===== config.mk =====
export PLATFORM = asap7
export DESIGN_NAME = wb_spi_master
export DESIGN_NICKNAME = d
export VERILOG_FILES = /design/src/rtl/wb_spi_master_pkg.sv /design/src/rtl/wb_spi_master_engine.sv /design/src/rtl/wb_spi_master.sv
export SDC_FILE = /design/constraint.sdc
export NUM_CORES = 1
export LEC_CHECK = 0
export BUFFER_PORTS_ARGS = -buffer_cell BUFx2_ASAP7_75t_R
export CAP_MARGIN = 5
export CORE_MARGIN = 1
export CORE_UTILIZATION = 57
export CORNER = TC
export DETAILED_ROUTE_END_ITERATION = 16
export PLACE_DENSITY = 0.81
export SYNTH_ARGS = -nofsm -noshare
export SYNTH_HDL_FRONTEND = slang
export SYNTH_SLANG_ARGS = --single-unit

===== constraint.sdc =====
# times in ps, capacitances in fF
create_clock -name wb_clk -period 285 [get_ports wb_clk]
set_input_delay 57 -clock wb_clk [delete_from_list [all_inputs] [get_ports wb_clk]]
set_output_delay 57 -clock wb_clk [all_outputs]
set_load 1 [all_outputs]

===== src/rtl/wb_spi_master_pkg.sv =====
`default_nettype none
// ============================================================================
//  Module     : wb_spi_master_pkg
//  Description: Shared definitions for the Wishbone SPI master: register
//               word offsets (wb_adr_i[3:2]), STATUS bit positions and the
//               shift-engine state encoding.
//  Revision   : 1.0  initial release
// ============================================================================
package wb_spi_master_pkg;

    // Register select values (byte address bits [3:2])
    localparam logic [1:0] c_REG_DATA   = 2'd0;
    localparam logic [1:0] c_REG_STATUS = 2'd1;
    localparam logic [1:0] c_REG_CTRL   = 2'd2;
    localparam logic [1:0] c_REG_CLKDIV = 2'd3;

    // STATUS bit positions
    localparam int c_STAT_BUSY = 0;
    localparam int c_STAT_RXV  = 1;
    localparam int c_STAT_OVR  = 2;

    // Shift-engine state: IDLE, SCK low half-period, SCK high half-period
    typedef enum logic [1:0] {
        ST_IDLE = 2'd0,
        ST_LO   = 2'd1,
        ST_HI   = 2'd2
    } spi_state_t;

endpackage
`default_nettype wire


===== src/rtl/wb_spi_master_engine.sv =====
`default_nettype none
// ============================================================================
//  Module     : wb_spi_master_engine
//  Description: SPI mode-0 byte shifter, MSB first. Generates SCK from a
//               half-period down-counter reloaded from i_div.
//  Ports      : clk/rst      clock, async active-high reset
//               i_start      load i_tx_byte and begin a transfer (idle only)
//               i_tx_byte    byte to transmit
//               i_div        half-period length minus one
//               i_miso       serial input, sampled on SCK rise
//               o_busy       transfer in progress (registered)
//               o_done       final clk cycle of a transfer (combinational)
//               o_rx_byte    last received byte
//               o_sck/o_mosi serial clock / data, straight from flops
//  Revision   : 1.0  initial release
// ============================================================================
module wb_spi_master_engine
    import wb_spi_master_pkg::*;
#(
    parameter int DIV_W = 8
) (
    input  logic             clk,
    input  logic             rst,
    input  logic             i_start,
    input  logic [7:0]       i_tx_byte,
    input  logic [DIV_W-1:0] i_div,
    input  logic             i_miso,
    output logic             o_busy,
    output logic             o_done,
    output logic [7:0]       o_rx_byte,
    output logic             o_sck,
    output logic             o_mosi
);

    spi_state_t       r_state;
    logic [DIV_W-1:0] r_div_cnt;
    logic [2:0]       r_bit_cnt;
    logic [7:0]       r_shift;
    logic [7:0]       r_rx;
    logic             r_busy;
    logic             r_sck;
    logic             r_mosi;

    logic             w_half_end;

    assign w_half_end = (r_div_cnt == '0);
    // Completion is flagged during the last cycle so the wrapper can set
    // rx_valid on the same edge that drops busy.
    assign o_done     = (r_state == ST_HI) && w_half_end && (r_bit_cnt == 3'd0);

    assign o_busy     = r_busy;
    assign o_rx_byte  = r_rx;
    assign o_sck      = r_sck;
    assign o_mosi     = r_mosi;

    always_ff @(posedge clk or posedge rst) begin
        if (rst) begin
            r_state   <= ST_IDLE;
            r_div_cnt <= '0;
            r_bit_cnt <= 3'd0;
            r_shift   <= 8'd0;
            r_rx      <= 8'd0;
            r_busy    <= 1'b0;
            r_sck     <= 1'b0;
            r_mosi    <= 1'b0;
        end else begin
            case (r_state)
                ST_IDLE: begin
                    if (i_start) begin
                        r_shift   <= i_tx_byte;
                        r_bit_cnt <= 3'd7;
                        r_mosi    <= i_tx_byte[7];
                        r_sck     <= 1'b0;
                        r_busy    <= 1'b1;
                        r_div_cnt <= i_div;
                        r_state   <= ST_LO;
                    end
                end
                ST_LO: begin
                    if (w_half_end) begin
                        r_div_cnt <= i_div;
                        r_sck     <= 1'b1;
                        // Shifting left both samples MISO and exposes the
                        // next TX bit at [7] for the falling edge.
                        r_shift   <= {r_shift[6:0], i_miso};
                        r_state   <= ST_HI;
                    end else begin
                        r_div_cnt <= r_div_cnt - DIV_W'(1);
                    end
                end
                ST_HI: begin
                    if (w_half_end) begin
                        r_div_cnt <= i_div;
                        r_sck     <= 1'b0;
                        if (r_bit_cnt != 3'd0) begin
                            r_mosi    <= r_shift[7];
                            r_bit_cnt <= r_bit_cnt - 3'd1;
                            r_state   <= ST_LO;
                        end else begin
                            // MOSI deliberately holds the last bit.
                            r_rx    <= r_shift;
                            r_busy  <= 1'b0;
                            r_state <= ST_IDLE;
                        end
                    end else begin
                        r_div_cnt <= r_div_cnt - DIV_W'(1);
                    end
                end
                default: begin
                    r_state <= ST_IDLE;
                end
            endcase
        end
    end

endmodule
`default_nettype wire


===== src/rtl/wb_spi_master.sv =====
`default_nettype none
// ============================================================================
//  Module     : wb_spi_master
//  Description: Wishbone slave SPI master (mode 0, 8-bit, MSB first).
//               Registers: 0x0 DATA, 0x4 STATUS {ovr,rx_valid,busy},
//               0x8 CTRL {cs_n}, 0xC CLKDIV.
//  Ports      : wb_clk/wb_rst         clock, async active-high reset
//               wb_adr_i/dat_i/we_i   bus request fields ([3:2] select)
//               wb_cyc_i/wb_stb_i     bus cycle / strobe
//               wb_ack_o/wb_dat_o     one-cycle ack, zero-extended data
//               spi_sck/mosi/cs_n     SPI outputs, all registered
//               spi_miso              SPI input
//  Revision   : 1.0  initial release
// ============================================================================
module wb_spi_master
    import wb_spi_master_pkg::*;
#(
    parameter int               DIV_W   = 8,
    parameter logic [DIV_W-1:0] DIV_RST = DIV_W'(3)
) (
    input  logic        wb_clk,
    input  logic        wb_rst,
    input  logic [3:0]  wb_adr_i,
    input  logic [7:0]  wb_dat_i,
    input  logic        wb_we_i,
    input  logic        wb_cyc_i,
    input  logic        wb_stb_i,
    output logic        wb_ack_o,
    output logic [31:0] wb_dat_o,
    output logic        spi_sck,
    output logic        spi_mosi,
    input  logic        spi_miso,
    output logic        spi_cs_n
);

    logic             r_ack;
    logic [31:0]      r_dat;
    logic             r_cs_n;
    logic             r_ovr;
    logic             r_rxv;
    logic [DIV_W-1:0] r_clkdiv;

    logic             w_req;
    logic [1:0]       w_sel;
    logic             w_start;
    logic             w_busy;
    logic             w_done;
    logic [7:0]       w_rx_byte;
    logic [31:0]      w_rdata;
    logic             w_unused_adr;

    // The ack term makes each access exactly two cycles and blocks
    // a held request from being taken twice.
    assign w_req        = wb_cyc_i & wb_stb_i & ~r_ack;
    assign w_sel        = wb_adr_i[3:2];
    assign w_start      = w_req & wb_we_i & (w_sel == c_REG_DATA) & ~w_busy;
    assign w_unused_adr = &{1'b0, wb_adr_i[1:0]};

    assign wb_ack_o = r_ack;
    assign wb_dat_o = r_dat;
    assign spi_cs_n = r_cs_n;

    always_comb begin
        w_rdata = 32'd0;
        case (w_sel)
            c_REG_DATA:   w_rdata = {24'd0, w_rx_byte};
            c_REG_STATUS: w_rdata = {29'd0, r_ovr, r_rxv, w_busy};
            c_REG_CTRL:   w_rdata = {31'd0, r_cs_n};
            c_REG_CLKDIV: w_rdata = 32'(r_clkdiv);
            default:      w_rdata = 32'd0;
        endcase
    end

    always_ff @(posedge wb_clk or posedge wb_rst) begin
        if (wb_rst) begin
            r_ack    <= 1'b0;
            r_dat    <= 32'd0;
            r_cs_n   <= 1'b1;
            r_ovr    <= 1'b0;
            r_rxv    <= 1'b0;
            r_clkdiv <= DIV_RST;
        end else begin
            r_ack <= w_req;
            if (w_req) begin
                r_dat <= wb_we_i ? 32'd0 : w_rdata;
            end

            if (w_req && wb_we_i) begin
                case (w_sel)
                    c_REG_DATA: begin
                        // Busy includes the completion cycle, so a write
                        // coinciding with completion is also an overrun.
                        if (w_busy) begin
                            r_ovr <= 1'b1;
                        end
                    end
                    c_REG_STATUS: begin
                        if (wb_dat_i[c_STAT_OVR]) begin
                            r_ovr <= 1'b0;
                        end
                    end
                    c_REG_CTRL: begin
                        r_cs_n <= wb_dat_i[0];
                    end
                    c_REG_CLKDIV: begin
                        if (!w_busy) begin
                            r_clkdiv <= wb_dat_i[DIV_W-1:0];
                        end
                    end
                    default: begin
                    end
                endcase
            end

            // A completing transfer wins over a simultaneous DATA read.
            if (w_done) begin
                r_rxv <= 1'b1;
            end else if (w_req && !wb_we_i && (w_sel == c_REG_DATA)) begin
                r_rxv <= 1'b0;
            end
        end
    end

    wb_spi_master_engine #(
        .DIV_W (DIV_W)
    ) u_engine (
        .clk       (wb_clk),
        .rst       (wb_rst),
        .i_start   (w_start),
        .i_tx_byte (wb_dat_i),
        .i_div     (r_clkdiv),
        .i_miso    (spi_miso),
        .o_busy    (w_busy),
        .o_done    (w_done),
        .o_rx_byte (w_rx_byte),
        .o_sck     (spi_sck),
        .o_mosi    (spi_mosi)
    );

endmodule
`default_nettype wire


==> run summary, run 1 <==
Across the routed clock network, the largest skew measured is 5.93 ps. Walking the worst path, the cells encountered are AND5x2, NAND2x2, OR3x2, AND2x2, AOI21x1. The first TritonRoute pass finished after 5 iterations.

During I/O placement, the number of pins put on the boundary was 54. For the warning count from the yosys run, the log shows 1. For the upper clock frequency limit, the log shows 3620 MHz. Number of antenna repair diodes: 0. Summing the areas of all compound-gate instances in the mapped netlist gives 26.4% of the synthesized area. The maximum ir drop on the vdd rail came out at 2.86 mV. For the final hold violation count, the log shows 0.

Clock tree synthesis found a total of 52 sinks. In the layout the commonest cells are DFFASRHQNx1 (52), TIEHIx1 (52), BUFx2 (33). Counting flops and latches in the post-synthesis netlist gives 52.

The filler cells instantiated in the layout total 409. The logs give 0 for the total setup buffers inserted after CTS and 5 for the clock buffer count from CTS. The logs give 39.0 nW for the leakage power and 2 for the H-tree depth reported by CTS. The first-pass GRT wire length was 1290 µm; the total internal power was 202 µW. The die is 10.7 µm tall. The worst pin sits at a relative slew slack of 62.7%.

Summing the areas of all fa, ha and maj instances in the mapped netlist gives 0% of the synthesized area. Global routing consumed, over all layers together, 8.76% of the routing resources. The flow ran to the end, and the final reports show no timing, DRC or antenna violations.

The area overhead of the layout relative to synthesis was 14.6%; the relative contribution of sequential cells to total power was 53.9%. For the worst-skew pair, the clock arrives at the later sink with an insertion delay of 59 ps. The dominant synthesized flop cell was DFFASRHQNx1. Summing all non-filler instances in the final layout gives an area of 49.9 µm². The worst register-to-register path begins at u_engine.r_div_cnt[6]$_DFFE_PP0P_. The per-instance average area after synthesis is 0.147 µm², and the worst-path maximum fanout is 15. For this configuration, the core starts out at a cell density of 58.0%. The floorplan step set the die width to 10.7 µm. The switching portion of total power works out to 33.5%. The path class of the tightest hold or removal check is input pin to async pin.

The count of input and output buffers is 27, and the total routed wirelength is 785 µm. The run gives 16.7 ps as the post-place setup slack. After clock tree synthesis, the clock-pin slew on the worst setup and hold paths is 47 ps.

For this design the total switching power over the nets is 102 µW. The remaining routing DRC violations was 0; the number of global-route vias before repair was 2717. The end-of-flow core utilization was 66.4%; the clock group share of total power was 31.5%. Entering global routing, the biggest net connects 25 pins. The critical path contains buffers and inverters numbering 0 combined. The summed instance area of the synthesized netlist is 43.6 µm², and the ratio of final minimum period to clock period is 97.1%. At the end of the flow, the number of nets in the layout was 405. For this block, the initial DRC count from the detailed router was 52. For the area of the core, the log shows 75.1 µm². The run gives 0 ps as the final total negative setup slack. The worst register-to-register path ends at u_engine.o_rx_byte[6]$_DFFE_PP0P_. The die footprint was 115 µm².

The total global routing overflow is 0. The per-cell via count in the routed design was 6.55; the area share of and/or/nand/nor cells after synthesis was 17.5%. Summing the areas of all xor and xnor instances in the mapped netlist gives 0.368% of the synthesized area. Post-DP HPWL: 629 µm. Capturing element type of the critical path: a flip-flop. Setup slack on the critical path of the routed design comes to 8.38 ps. The cell with the largest stage delay on the worst path is DFFASRHQNx1. By area the synthesized netlist is led by DFFASRHQNx1 (45%), NAND2x1 (6.2%), OA21x2 (5.9%), AO21x1 (5.4%), BUFx2 (4.2%).

The nature of the critical path startpoint was a flip-flop. The final weighted congestion in routability-driven placement came out at 0.566. The number of hold buffers added after CTS was 0. At the pin with the least slew margin, the transition time is 119 ps. By area, the combinational part of the netlist is dominated by compound AO/OA/AOI/OAI gates.

Cells with a size suffix above 1 make up 30.4% of the layout. Of the synthesized area, sequential elements account for 45.3%. STA puts the critical path data required time at 326 ps. The post-layout minimum cycle time is 277 ps, and the post-CTS resize count is 0. Summed over all instances, the cell type with the most area after synthesis is DFFASRHQNx1. The distinct cell type count after synthesis is 37, and the max-slew violation count is 0. For this run, the slowest stage of the critical path takes 82 ps. Summing over every cut layer, the via total after detailed routing is 2961. The proportion of register bits with asynchronous set or reset after synthesis works out to 100%.

Setup repair after global routing left no endpoint under its margin. For the number of placement rows, the log shows 32. The worst register-to-register path has a setup slack of 8 ps. TritonCTS built the clock tree. Area share of the largest cell type after synthesis: 45.3%. The cell family contributing the most delay on the critical path is simple AND/OR/NAND/NOR gates. For the worst setup path, the data arrival time is 317 ps. Dividing total power by cell area gives a power density of 6090 mW/mm².

The number of maximum-capacitance constraint violations is 0. The type of the worst setup path was flip-flop to flip-flop. In this run the remaining antenna-violating nets after routing total 0. For the final hold slack, the log shows 12.5 ps.

Dividing the detail-routed wire length by the instance count gives 1.74 µm. Setup violations remaining at the end of the flow were counted as 0. The synthesized instance count was 297; the worst-case reg-to-reg path depth was 5.

The tree is rooted in a BUFx2. Maximum clock insertion buffer count: 2. Standard cell area after detailed placement: 49.3 µm².

Combinational group share of total power: 14.6%.
==> cell type report <==
type                       instances  area (µm²)  share of cell area [%]
sequential                        52        19.7                    39.5
multi-input combinational        175        19.3                    38.7
timing repair buffer              44        3.63                    7.27
tie                               76        3.32                    6.66
tap                               64        1.87                    3.74
inverter                          33        1.46                    2.92
clock buffer                       6       0.437                   0.876
clock inverter                     2       0.190                   0.380
==> through the flow <==
stage,power [mW],std cells
floorplan,0.205,371
global placement,0.214,444
detailed placement,0.214,444
CTS,0.305,452
global route,0.313,452
finish,0.304,452
==> Yosys cell counts (all sizes together) (4+ instances only) <==
cell and number:
AND2 7, AND3 8, AND4 6, AND5 4
AO21 28, AOI21 8, BUF 35, DFFASRHQN 52
INV 33, NAND2 32, NOR2 4, OA21 25
OA211 9, OA22 9, OAI21 8, OAI22 10
OR3 5
==> flip-flops by register name, indices dropped and copies added (netlist names), 2 cells and up <==
register,cells
r_clkdiv,8
u_engine.o_rx_byte,8
u_engine.r_div_cnt,8
u_engine.r_shift,8
wb_dat_o,8
u_engine.r_bit_cnt,3
u_engine.r_state,2
==> worst register-to-register path: cells and delay by family, from the launching register on <==
| family | cells | stage delay (ps) |
|---|---|---|
| AND/OR/NAND/NOR | 4 | 166 |
| flip-flops | 1 | 82 |
| AO/OA/AOI/OAI | 1 | 12 |
==> per-layer routing <==
layer | vias to the layer above | routed length (µm) | GRT usage (%) | share of wire, %
M7 | - | 0 | 0 | 0
M6 | 0 | 0 | 0 | 0
M5 | 0 | 24 | 2.20 | 3.1
M4 | 27 | 102 | 2.73 | 13
M3 | 190 | 390 | 17.7 | 50
M2 | 1637 | 268 | 20.4 | 34
M1 | 1107 | - | - | -
==> cells by family after synthesis <==
group	Yosys count
other cells	2
simple gates	72
flops	52
buf+inv	68
xor+xnor	1
compound gates	102
==> how the worst max path moves through the flow <==
stage,depth (start not counted),startpoint,endpoint
detailed placement,5,u_engine.r_div_cnt[6]$_DFFE_PP0P_,u_engine.o_rx_byte[0]$_DFFE_PP0P_
CTS,5,u_engine.r_state[1]$_DFFE_PP0P_,u_engine.o_rx_byte[6]$_DFFE_PP0P_
global placement,5,u_engine.r_div_cnt[6]$_DFFE_PP0P_,u_engine.o_rx_byte[6]$_DFFE_PP0P_
global route,5,u_engine.r_div_cnt[6]$_DFFE_PP0P_,u_engine.o_rx_byte[0]$_DFFE_PP0P_
finish,5,u_engine.r_div_cnt[6]$_DFFE_PP0P_,u_engine.o_rx_byte[6]$_DFFE_PP0P_
floorplan,6,u_engine.r_div_cnt[3]$_DFFE_PP0P_,u_engine.o_rx_byte[7]$_DFFE_PP0P_
==> power groups by stage <==
stage | clock network, mW | logic (mW) | registers, mW
2_1_floorplan | 0 | 0.0360 | 0.170
3_3_place_gp | 0 | 0.0438 | 0.170
3_5_place_dp | 0 | 0.0441 | 0.170
4_1_cts | 0.0969 | 0.0442 | 0.164
5_1_grt | 0.102 | 0.0475 | 0.164
6_report | 0.0959 | 0.0443 | 0.164
(Power assumes the default switching activity.)
==> inputs of run 2 (changes only) <==
--- a/config.mk
+++ b/config.mk
@@ -8,10 +8,11 @@
 export BUFFER_PORTS_ARGS = -buffer_cell BUFx2_ASAP7_75t_R
 export CAP_MARGIN = 5
 export CORE_MARGIN = 1
-export CORE_UTILIZATION = 57
+export CORE_UTILIZATION = 59
 export CORNER = TC
+export CTS_BUF_LIST = BUFx4_ASAP7_75t_R
 export DETAILED_ROUTE_END_ITERATION = 16
-export PLACE_DENSITY = 0.81
+export PLACE_DENSITY = 0.84
 export SYNTH_ARGS = -nofsm -noshare
 export SYNTH_HDL_FRONTEND = slang
 export SYNTH_SLANG_ARGS = --single-unit
==> run 2 against run 1 <==
Against the previous run: hold slack gained 1.9 ps; count of clock-buffer cells in the layout shrank 1; final area grew 1.1%; clock power grew 21%; largest cell class unchanged; largest power group unchanged; highest routed layer unchanged.
==> run summary, run 2 (synthesis results as in run 1) <==
Non-filler instance count after layout: 453 (+0.22%). The logs give 408 (+0.74%) for the total number of nets in the final design and 14 ps (+5 ps) for the reg2reg setup slack. The relative contribution of sequential cells to total power is 50.5% (-3.4 points), and the proportion of layout cells with a drive suffix above 1 is 30.9% (+0.53 points). The power spent charging and discharging nets is 109 µW (+7.1%), and the power per unit of standard cell area is 6450 mW/mm² (+5.9%). Per-cell via count in the routed design: 6.77 (+3.4%). The average wire per standard cell was 1.77 µm (+1.8%); the largest net degree at the start of global routing was 28 (+12%). The logs give 2 (unchanged) for the maximum clock insertion buffer count and 445 (+0.23%) for the number of placed instances, taps included. The tree is rooted in a BUFx4. The tools report the clock insertion delay at the later pin of the skew report as 61 ps (+2 ps).

Post-route total power: 325 µW (+7.1%). The logs give 2 (unchanged) for the H-tree depth reported by CTS and 52 (unchanged) for the number of clock sinks seen by CTS. The switching portion of total power is 33.5% (about the same), and the number of hold buffers added after cts is 0 (unchanged).

The run gives 5 (unchanged) as the clock buffer count from CTS. The total internal power was 216 µW (+7.0%); the post-layout minimum cycle time was 271 ps (-5.32 ps). Setup repair after global routing left no endpoint under its margin. For the number of maximum-capacitance constraint violations, the log shows 0 (unchanged). Remaining routing DRC violations: 0 (unchanged). Compared with the post-synthesis result, the final layout area differs by 15.9%. The leakage power is 39.8 nW (+2.0%). The height of the chip was 10.6 µm (-1.4%).

Count of filler cells inserted in the layout: 366 (-11%). TritonCTS built the clock tree. The final weighted congestion in routability-driven placement came out at 0.575 (+1.6%). Total routed wirelength: 801 µm (+2.0%). For the max-slew headroom at the worst pin, the log shows 59.5% (-3.2 points).

Count of input and output buffers: 27 (unchanged). The critical path is of the flip-flop to flip-flop type. Number of placement rows: 31 (-3.1%). The run finished with clean final reports. Post-CTS resize count: 0 (unchanged).

For the effective utilization at floorplan, the log shows 61.0% (+3.0 points). The worst setup margin was 13.7 ps (+5.32 ps). The tools report the required time reported for the critical path endpoint as 327 ps (about the same).

For the end-of-flow core utilization, the log shows 70.7% (+4.2 points). The run gives 71.4 µm² (-4.9%) as the area of the core. The first-pass iteration count of the detailed router was 4 (-1). Number of DRC violations after detailed-routing iteration 0: 68 (+31%).

Worst-margin pin slew: 130 ps (+10.2 ps). The routed via count came out at 3069 (+3.6%). The tools report the critical path data arrival time as 313 ps (-4 ps).

The run gives 35.7% (+4.2 points) as the clock group share of total power. The final total negative setup slack came out at 0 ps (unchanged). The logs give 3690 MHz (+2.0%) for the upper clock frequency limit and 0 (unchanged) for the number of antenna repair diodes.

The tools report the total setup violations reported at the end of the flow as 0 (unchanged). The combinational group share of total power was 13.8% (-0.8 points). The run gives 1300 µm (+0.39%) as the first-pass GRT wire length. The worst-path maximum fanout was 15 (unchanged).

The die footprint is 112 µm² (-2.8%). Clock-pin slew on the worst setup and hold paths: 32 ps (-15 ps). The I/O pin count is 54 (unchanged), and the die outline width is 10.6 µm (-1.4%). The residual antenna-violating net count after detailed routing is 0 (unchanged), and the number of global-route vias before repair is 2790 (+2.7%). The logs give 16.5 ps (-0.165 ps) for the post-place setup slack and 0 (unchanged) for the total global routing overflow. The tools report the max-slew violation count as 0 (unchanged). The nature of the critical path startpoint is a flip-flop.

The clock tree skew after final layout came out at 4.64 ps (-1.29 ps). The library cells used most frequently in the layout, excluding fill and tap cells, are DFFASRHQNx1 (52), TIEHIx1 (52), INVx1 (32). The aggregate global-route resource usage came out at 8.98% (+0.21 points). Final hold violation count: 0 (unchanged). The capturing element type of the critical path is a flip-flop. The maximum ir drop on the vdd rail is 2.27 mV (-21%), and the total setup buffers inserted after CTS is 0 (unchanged). The worst hold path belongs to the class input pin to async pin. Post-DP HPWL: 631 µm (+0.38%). The ratio of final minimum period to clock period came out at 95.2% (-1.9 points).
run 2: cell count changes in the layout (fill, tap and decap cells not counted):
cell	delta
BUFx6f	-1
INVx3	-1
BUFx2	-6
INVx4	+1
BUFx3	+4
BUFx4	+5
CKINVDCx5p33	+1
run 2: path summary, 6_finish.rpt:
check,startpoint,endpoint,cells past startpoint
setup / recovery,u_engine.r_div_cnt[6]$_DFFE_PP0P_,u_engine.o_rx_byte[0]$_DFFE_PP0P_,5
hold / removal,wb_rst,u_engine.r_shift[4]$_DFFE_PP0P_,2
setup reg to reg,u_engine.r_div_cnt[6]$_DFFE_PP0P_,u_engine.o_rx_byte[0]$_DFFE_PP0P_,5
hold reg to reg,wb_dat_o[4]$_DFFE_PP0P_,wb_dat_o[4]$_DFFE_PP0P_,1
min in group wb_clk,wb_dat_i[5],r_clkdiv[5]$_DFFE_PP0P_,2
max in group asynchronous,wb_rst,wb_dat_o[3]$_DFFE_PP0P_,3
run 2: power groups by stage:
stage / Combinational (mW) / Sequential (mW) / Clock [mW]
CTS: 0.0444 / 0.165 / 0.117
floorplan: 0.0360 / 0.170 / 0
global route: 0.0476 / 0.165 / 0.123
finish: 0.0448 / 0.164 / 0.116
global placement: 0.0437 / 0.170 / 0
detailed placement: 0.0443 / 0.170 / 0
run 2: critical path: stages (launching register included):
cell and delay (ps):
DFFASRHQNx1 77, AND5x2 54, NAND2x2 11, OR3x2 61, AND2x2 35, AOI21x1 12
run 2: stage by stage:
stage | hold WS (ps) | cell area, µm²
after floorplan | 54.7 | 46.8
after global placement | 56.5 | 49.4
after detailed placement | 57.1 | 49.4
after CTS | 15.4 | 50.5
after global routing | 12.5 | 50.5
final | 14.4 | 50.5
run 2: layout make-up:
| class | instances | area, µm² | area share (%) |
|---|---|---|---|
| Clock buffer | 5 | 0.510 | 1.01 |
| Clock inverter | 3 | 0.525 | 1.04 |
| Timing Repair Buffer | 47 | 3.83 | 7.60 |
| Inverter | 33 | 1.46 | 2.89 |
| Multi-Input combinational cell | 175 | 19.3 | 38.2 |
| Tap cell | 62 | 1.81 | 3.58 |
| Sequential cell | 52 | 19.7 | 39.1 |
| Tie cell | 76 | 3.32 | 6.59 |
run 2: per-layer routing:
layer / wire (µm) / global-route usage, %
M7: 0 / 0
M6: 0 / 0
M5: 29 / 2.42
M4: 98 / 2.36
M3: 403 / 17.7
M2: 268 / 21.5
==> inputs of run 3 (changes only) <==
--- a/config.mk
+++ b/config.mk
@@ -8,11 +8,11 @@
 export BUFFER_PORTS_ARGS = -buffer_cell BUFx2_ASAP7_75t_R
 export CAP_MARGIN = 5
 export CORE_MARGIN = 1
-export CORE_UTILIZATION = 59
+export CORE_UTILIZATION = 55
 export CORNER = TC
 export CTS_BUF_LIST = BUFx4_ASAP7_75t_R
 export DETAILED_ROUTE_END_ITERATION = 16
-export PLACE_DENSITY = 0.84
+export PLACE_DENSITY = 0.79
 export SYNTH_ARGS = -nofsm -noshare
 export SYNTH_HDL_FRONTEND = slang
 export SYNTH_SLANG_ARGS = --single-unit
==> run 3 against run 2 <==
Against the previous run: final area down 0.12%; combinational power barely moved; maximum frequency up 0.38%; clock power barely moved; count of clock-buffer cells in the layout rose by 1; final cell count rose by 0.88%; power shrank 0.87%; routed wire length rose by 1.6%; non-clock buffer count increased by 2; die area up 5.9%; sequential share of layout area hardly changed; largest power group unchanged.
==> run summary, run 3 (synthesis results as in run 1) <==
The die outline width is 10.9 µm (+2.9%). The leakage power is 40.0 nW (+0.43%), and the final weighted congestion in routability-driven placement is 0.563 (-2.1%). The clock buffer count from CTS was 5 (unchanged).

The number of hold buffers added after cts was 0 (unchanged). The logs give 655 µm (+3.8%) for the post-DP HPWL and 23 (-18%) for the largest net degree at the start of global routing. For the number of DRC violations after detailed-routing iteration 0, the log shows 96 (+41%).

STA classifies the critical path endpoint as a flip-flop. The routed via count is 3021 (-1.6%), and the number of placement rows is 32 (+3.2%). Area overhead of the layout relative to synthesis: 15.7%.

The setup path with the least slack is of type flip-flop to flip-flop. The run gives 8.71% (-0.26 points) as the aggregate global-route resource usage. The proportion of layout cells with a drive suffix above 1 is 31.3% (+0.35 points), and the height of the chip is 10.9 µm (+2.9%). The peak per-stage delay on the critical path was 77 ps (about the same); the residual antenna-violating net count after detailed routing was 0 (unchanged).

The first-pass GRT wire length was 1350 µm (+3.9%); the total setup buffers inserted after CTS was 0 (unchanged). The post-layout minimum cycle time works out to 270 ps (-1.03 ps). For the global-route track usage on M4, the log shows 2.41% (+0.049 points). In this run the critical register-to-register path is captured at u_engine.o_rx_byte[0]$_DFFE_PP0P_.

The clock tree skew after final layout was 4.10 ps (-0.544 ps); the per-cell via count in the routed design was 6.61 (-2.4%). I/O pin count: 54 (unchanged). The launching element of the worst setup path was u_engine.r_div_cnt[6]$_DFFE_PP0P_. The first-pass iteration count of the detailed router is 4 (unchanged). The run gives 311 ps (-2 ps) as the critical path data arrival time. The area of the core came out at 76.5 µm² (+7.1%). For the max-slew violation count, the log shows 0 (unchanged). The ratio of final minimum period to clock period is 94.8% (-0.36 points). The top cell types in the final layout, fill and taps aside, are DFFASRHQNx1 (52), TIEHIx1 (52), INVx1 (32). The maximum ir drop on the vdd rail was 2.61 mV (+15%).

The endpoint of the most critical setup path is u_engine.o_rx_byte[0]$_DFFE_PP0P_. The upper clock frequency limit is 3700 MHz (+0.38%), and the average wire per standard cell is 1.78 µm (+0.73%). The tools report the H-tree depth reported by CTS as 2 (unchanged). The logs give 119 µm² (+5.9%) for the die footprint and 56.9% (-4.1 points) for the effective utilization at floorplan.

The clock-pin slew on the worst setup and hold paths came out at 30 ps (-3 ps). The logs give 0 (unchanged) for the total setup violations reported at the end of the flow and 0 (unchanged) for the total global routing overflow. The max-slew headroom at the worst pin is 67.3% (+7.7 points), and the routing usage on M3 is 17.8% (+0.078 points). The tools report the nature of the critical path startpoint as a flip-flop.

For the final hold violation count, the log shows 0 (unchanged). The worst-case reg-to-reg path depth works out to 5 (unchanged). The flow ran to the end, and the final reports show no timing, DRC or antenna violations. Setup repair after global routing left no endpoint under its margin.

The slowest stage of the critical path is the DFFASRHQNx1 cell. The critical path goes through AND5x2, NAND2x2, OR3x2, AND2x2, AOI21x1. In this run the worst hold path is classified as input pin to async pin. The total routed wirelength is 814 µm (+1.6%). The startpoint identified for the worst register-to-register timing path is u_engine.r_div_cnt[6]$_DFFE_PP0P_. The power per unit of standard cell area is 6400 mW/mm² (-0.75%). The logs give 410 (+0.49%) for the total number of nets in the final design and 326 ps (about the same) for the required time reported for the critical path endpoint.

The final total negative setup slack is 0 ps (unchanged), and the maximum clock insertion buffer count is 2 (unchanged). The global routing usage on M2 was 20.2% (-1.3 points); the clock insertion delay at the later pin of the skew report was 59 ps (-2 ps). The remaining routing DRC violations was 0 (unchanged); the worst-path maximum fanout was 15 (unchanged). The count of input and output buffers is 27 (unchanged). For the number of antenna repair diodes, the log shows 0 (unchanged). Post-CTS resize count: 0 (unchanged). Busiest layer in global routing: M2. The post-route total power was 323 µW (-0.87%). For the number of global-route vias before repair, the log shows 2774 (-0.57%).

The reg2reg setup slack was 15 ps (about the same). The worst-margin pin slew works out to 105 ps (-24.8 ps). TritonCTS built the clock tree. The number of maximum-capacitance constraint violations came out at 0 (unchanged). CTS placed an instance of BUFx4 at the clock tree root. Number of clock sinks seen by CTS: 52 (unchanged).
[run 3: changes by cell type in the layout (fill, tap and decap cells not counted), sizes merged]
cell	delta
BUF	+3
CKINVDC	-1
[run 3: worst min path at each step]
stage / startpoint / to / slack, ps
6_report: wb_rst / u_engine.r_shift[5]$_DFFE_PP0P_ / 13
3_3_place_gp: r_rxv$_DFFE_PP0P_ / r_rxv$_DFFE_PP0P_ / 57
3_5_place_dp: wb_dat_o[4]$_DFFE_PP0P_ / wb_dat_o[4]$_DFFE_PP0P_ / 57
5_1_grt: wb_rst / u_engine.r_shift[5]$_DFFE_PP0P_ / 11
4_1_cts: wb_rst / u_engine.r_shift[5]$_DFFE_PP0P_ / 13
2_1_floorplan: r_rxv$_DFFE_PP0P_ / r_rxv$_DFFE_PP0P_ / 55
[run 3: worst max-delay path, delay by kind of cell (launching register included)]
family,cells,cell delay (ps)
DFF,1,77
and+or+nand+nor,4,161
AOI/OAI and AO/OA,1,12
[run 3: metal layers]
metal | routed length [µm] | share of wire, %
M7 | 0 | 0
M6 | 0 | 0
M5 | 20 | 2.5
M4 | 90 | 11
M3 | 415 | 51
M2 | 287 | 35
[run 3: stage by stage]
step	hold WS, ps	util, %	worst slack [ps]	cell area, µm²	cells
3_5_place_dp	56.6	64.6	7.87	49.4	447
4_1_cts	13.0	65.6	8.15	50.2	455
2_1_floorplan	54.7	-	20.4	46.8	371
6_report	12.5	65.9	14.7	50.4	457
3_3_place_gp	56.6	64.6	14.1	49.4	447
5_1_grt	11.3	65.9	7.55	50.4	457
[run 3: layout make-up]
class / count / area, µm²
clock buffers: 6 / 0.612
clock inverters: 2 / 0.190
tie cells: 76 / 3.32
repair buffers: 49 / 3.95
fillers: 436 / 26.1
flip-flops and latches: 52 / 19.7
well taps: 64 / 1.87
multi-input cells: 175 / 19.3
inverters: 33 / 1.46
[run 3: where the power goes]
part | internal, mW | leakage, nW | switching (mW)
sequential | 0.160 | 8.98 | 0.00486
clock | 0.0422 | 0.946 | 0.0710
combinational | 0.0179 | 30.0 | 0.0269
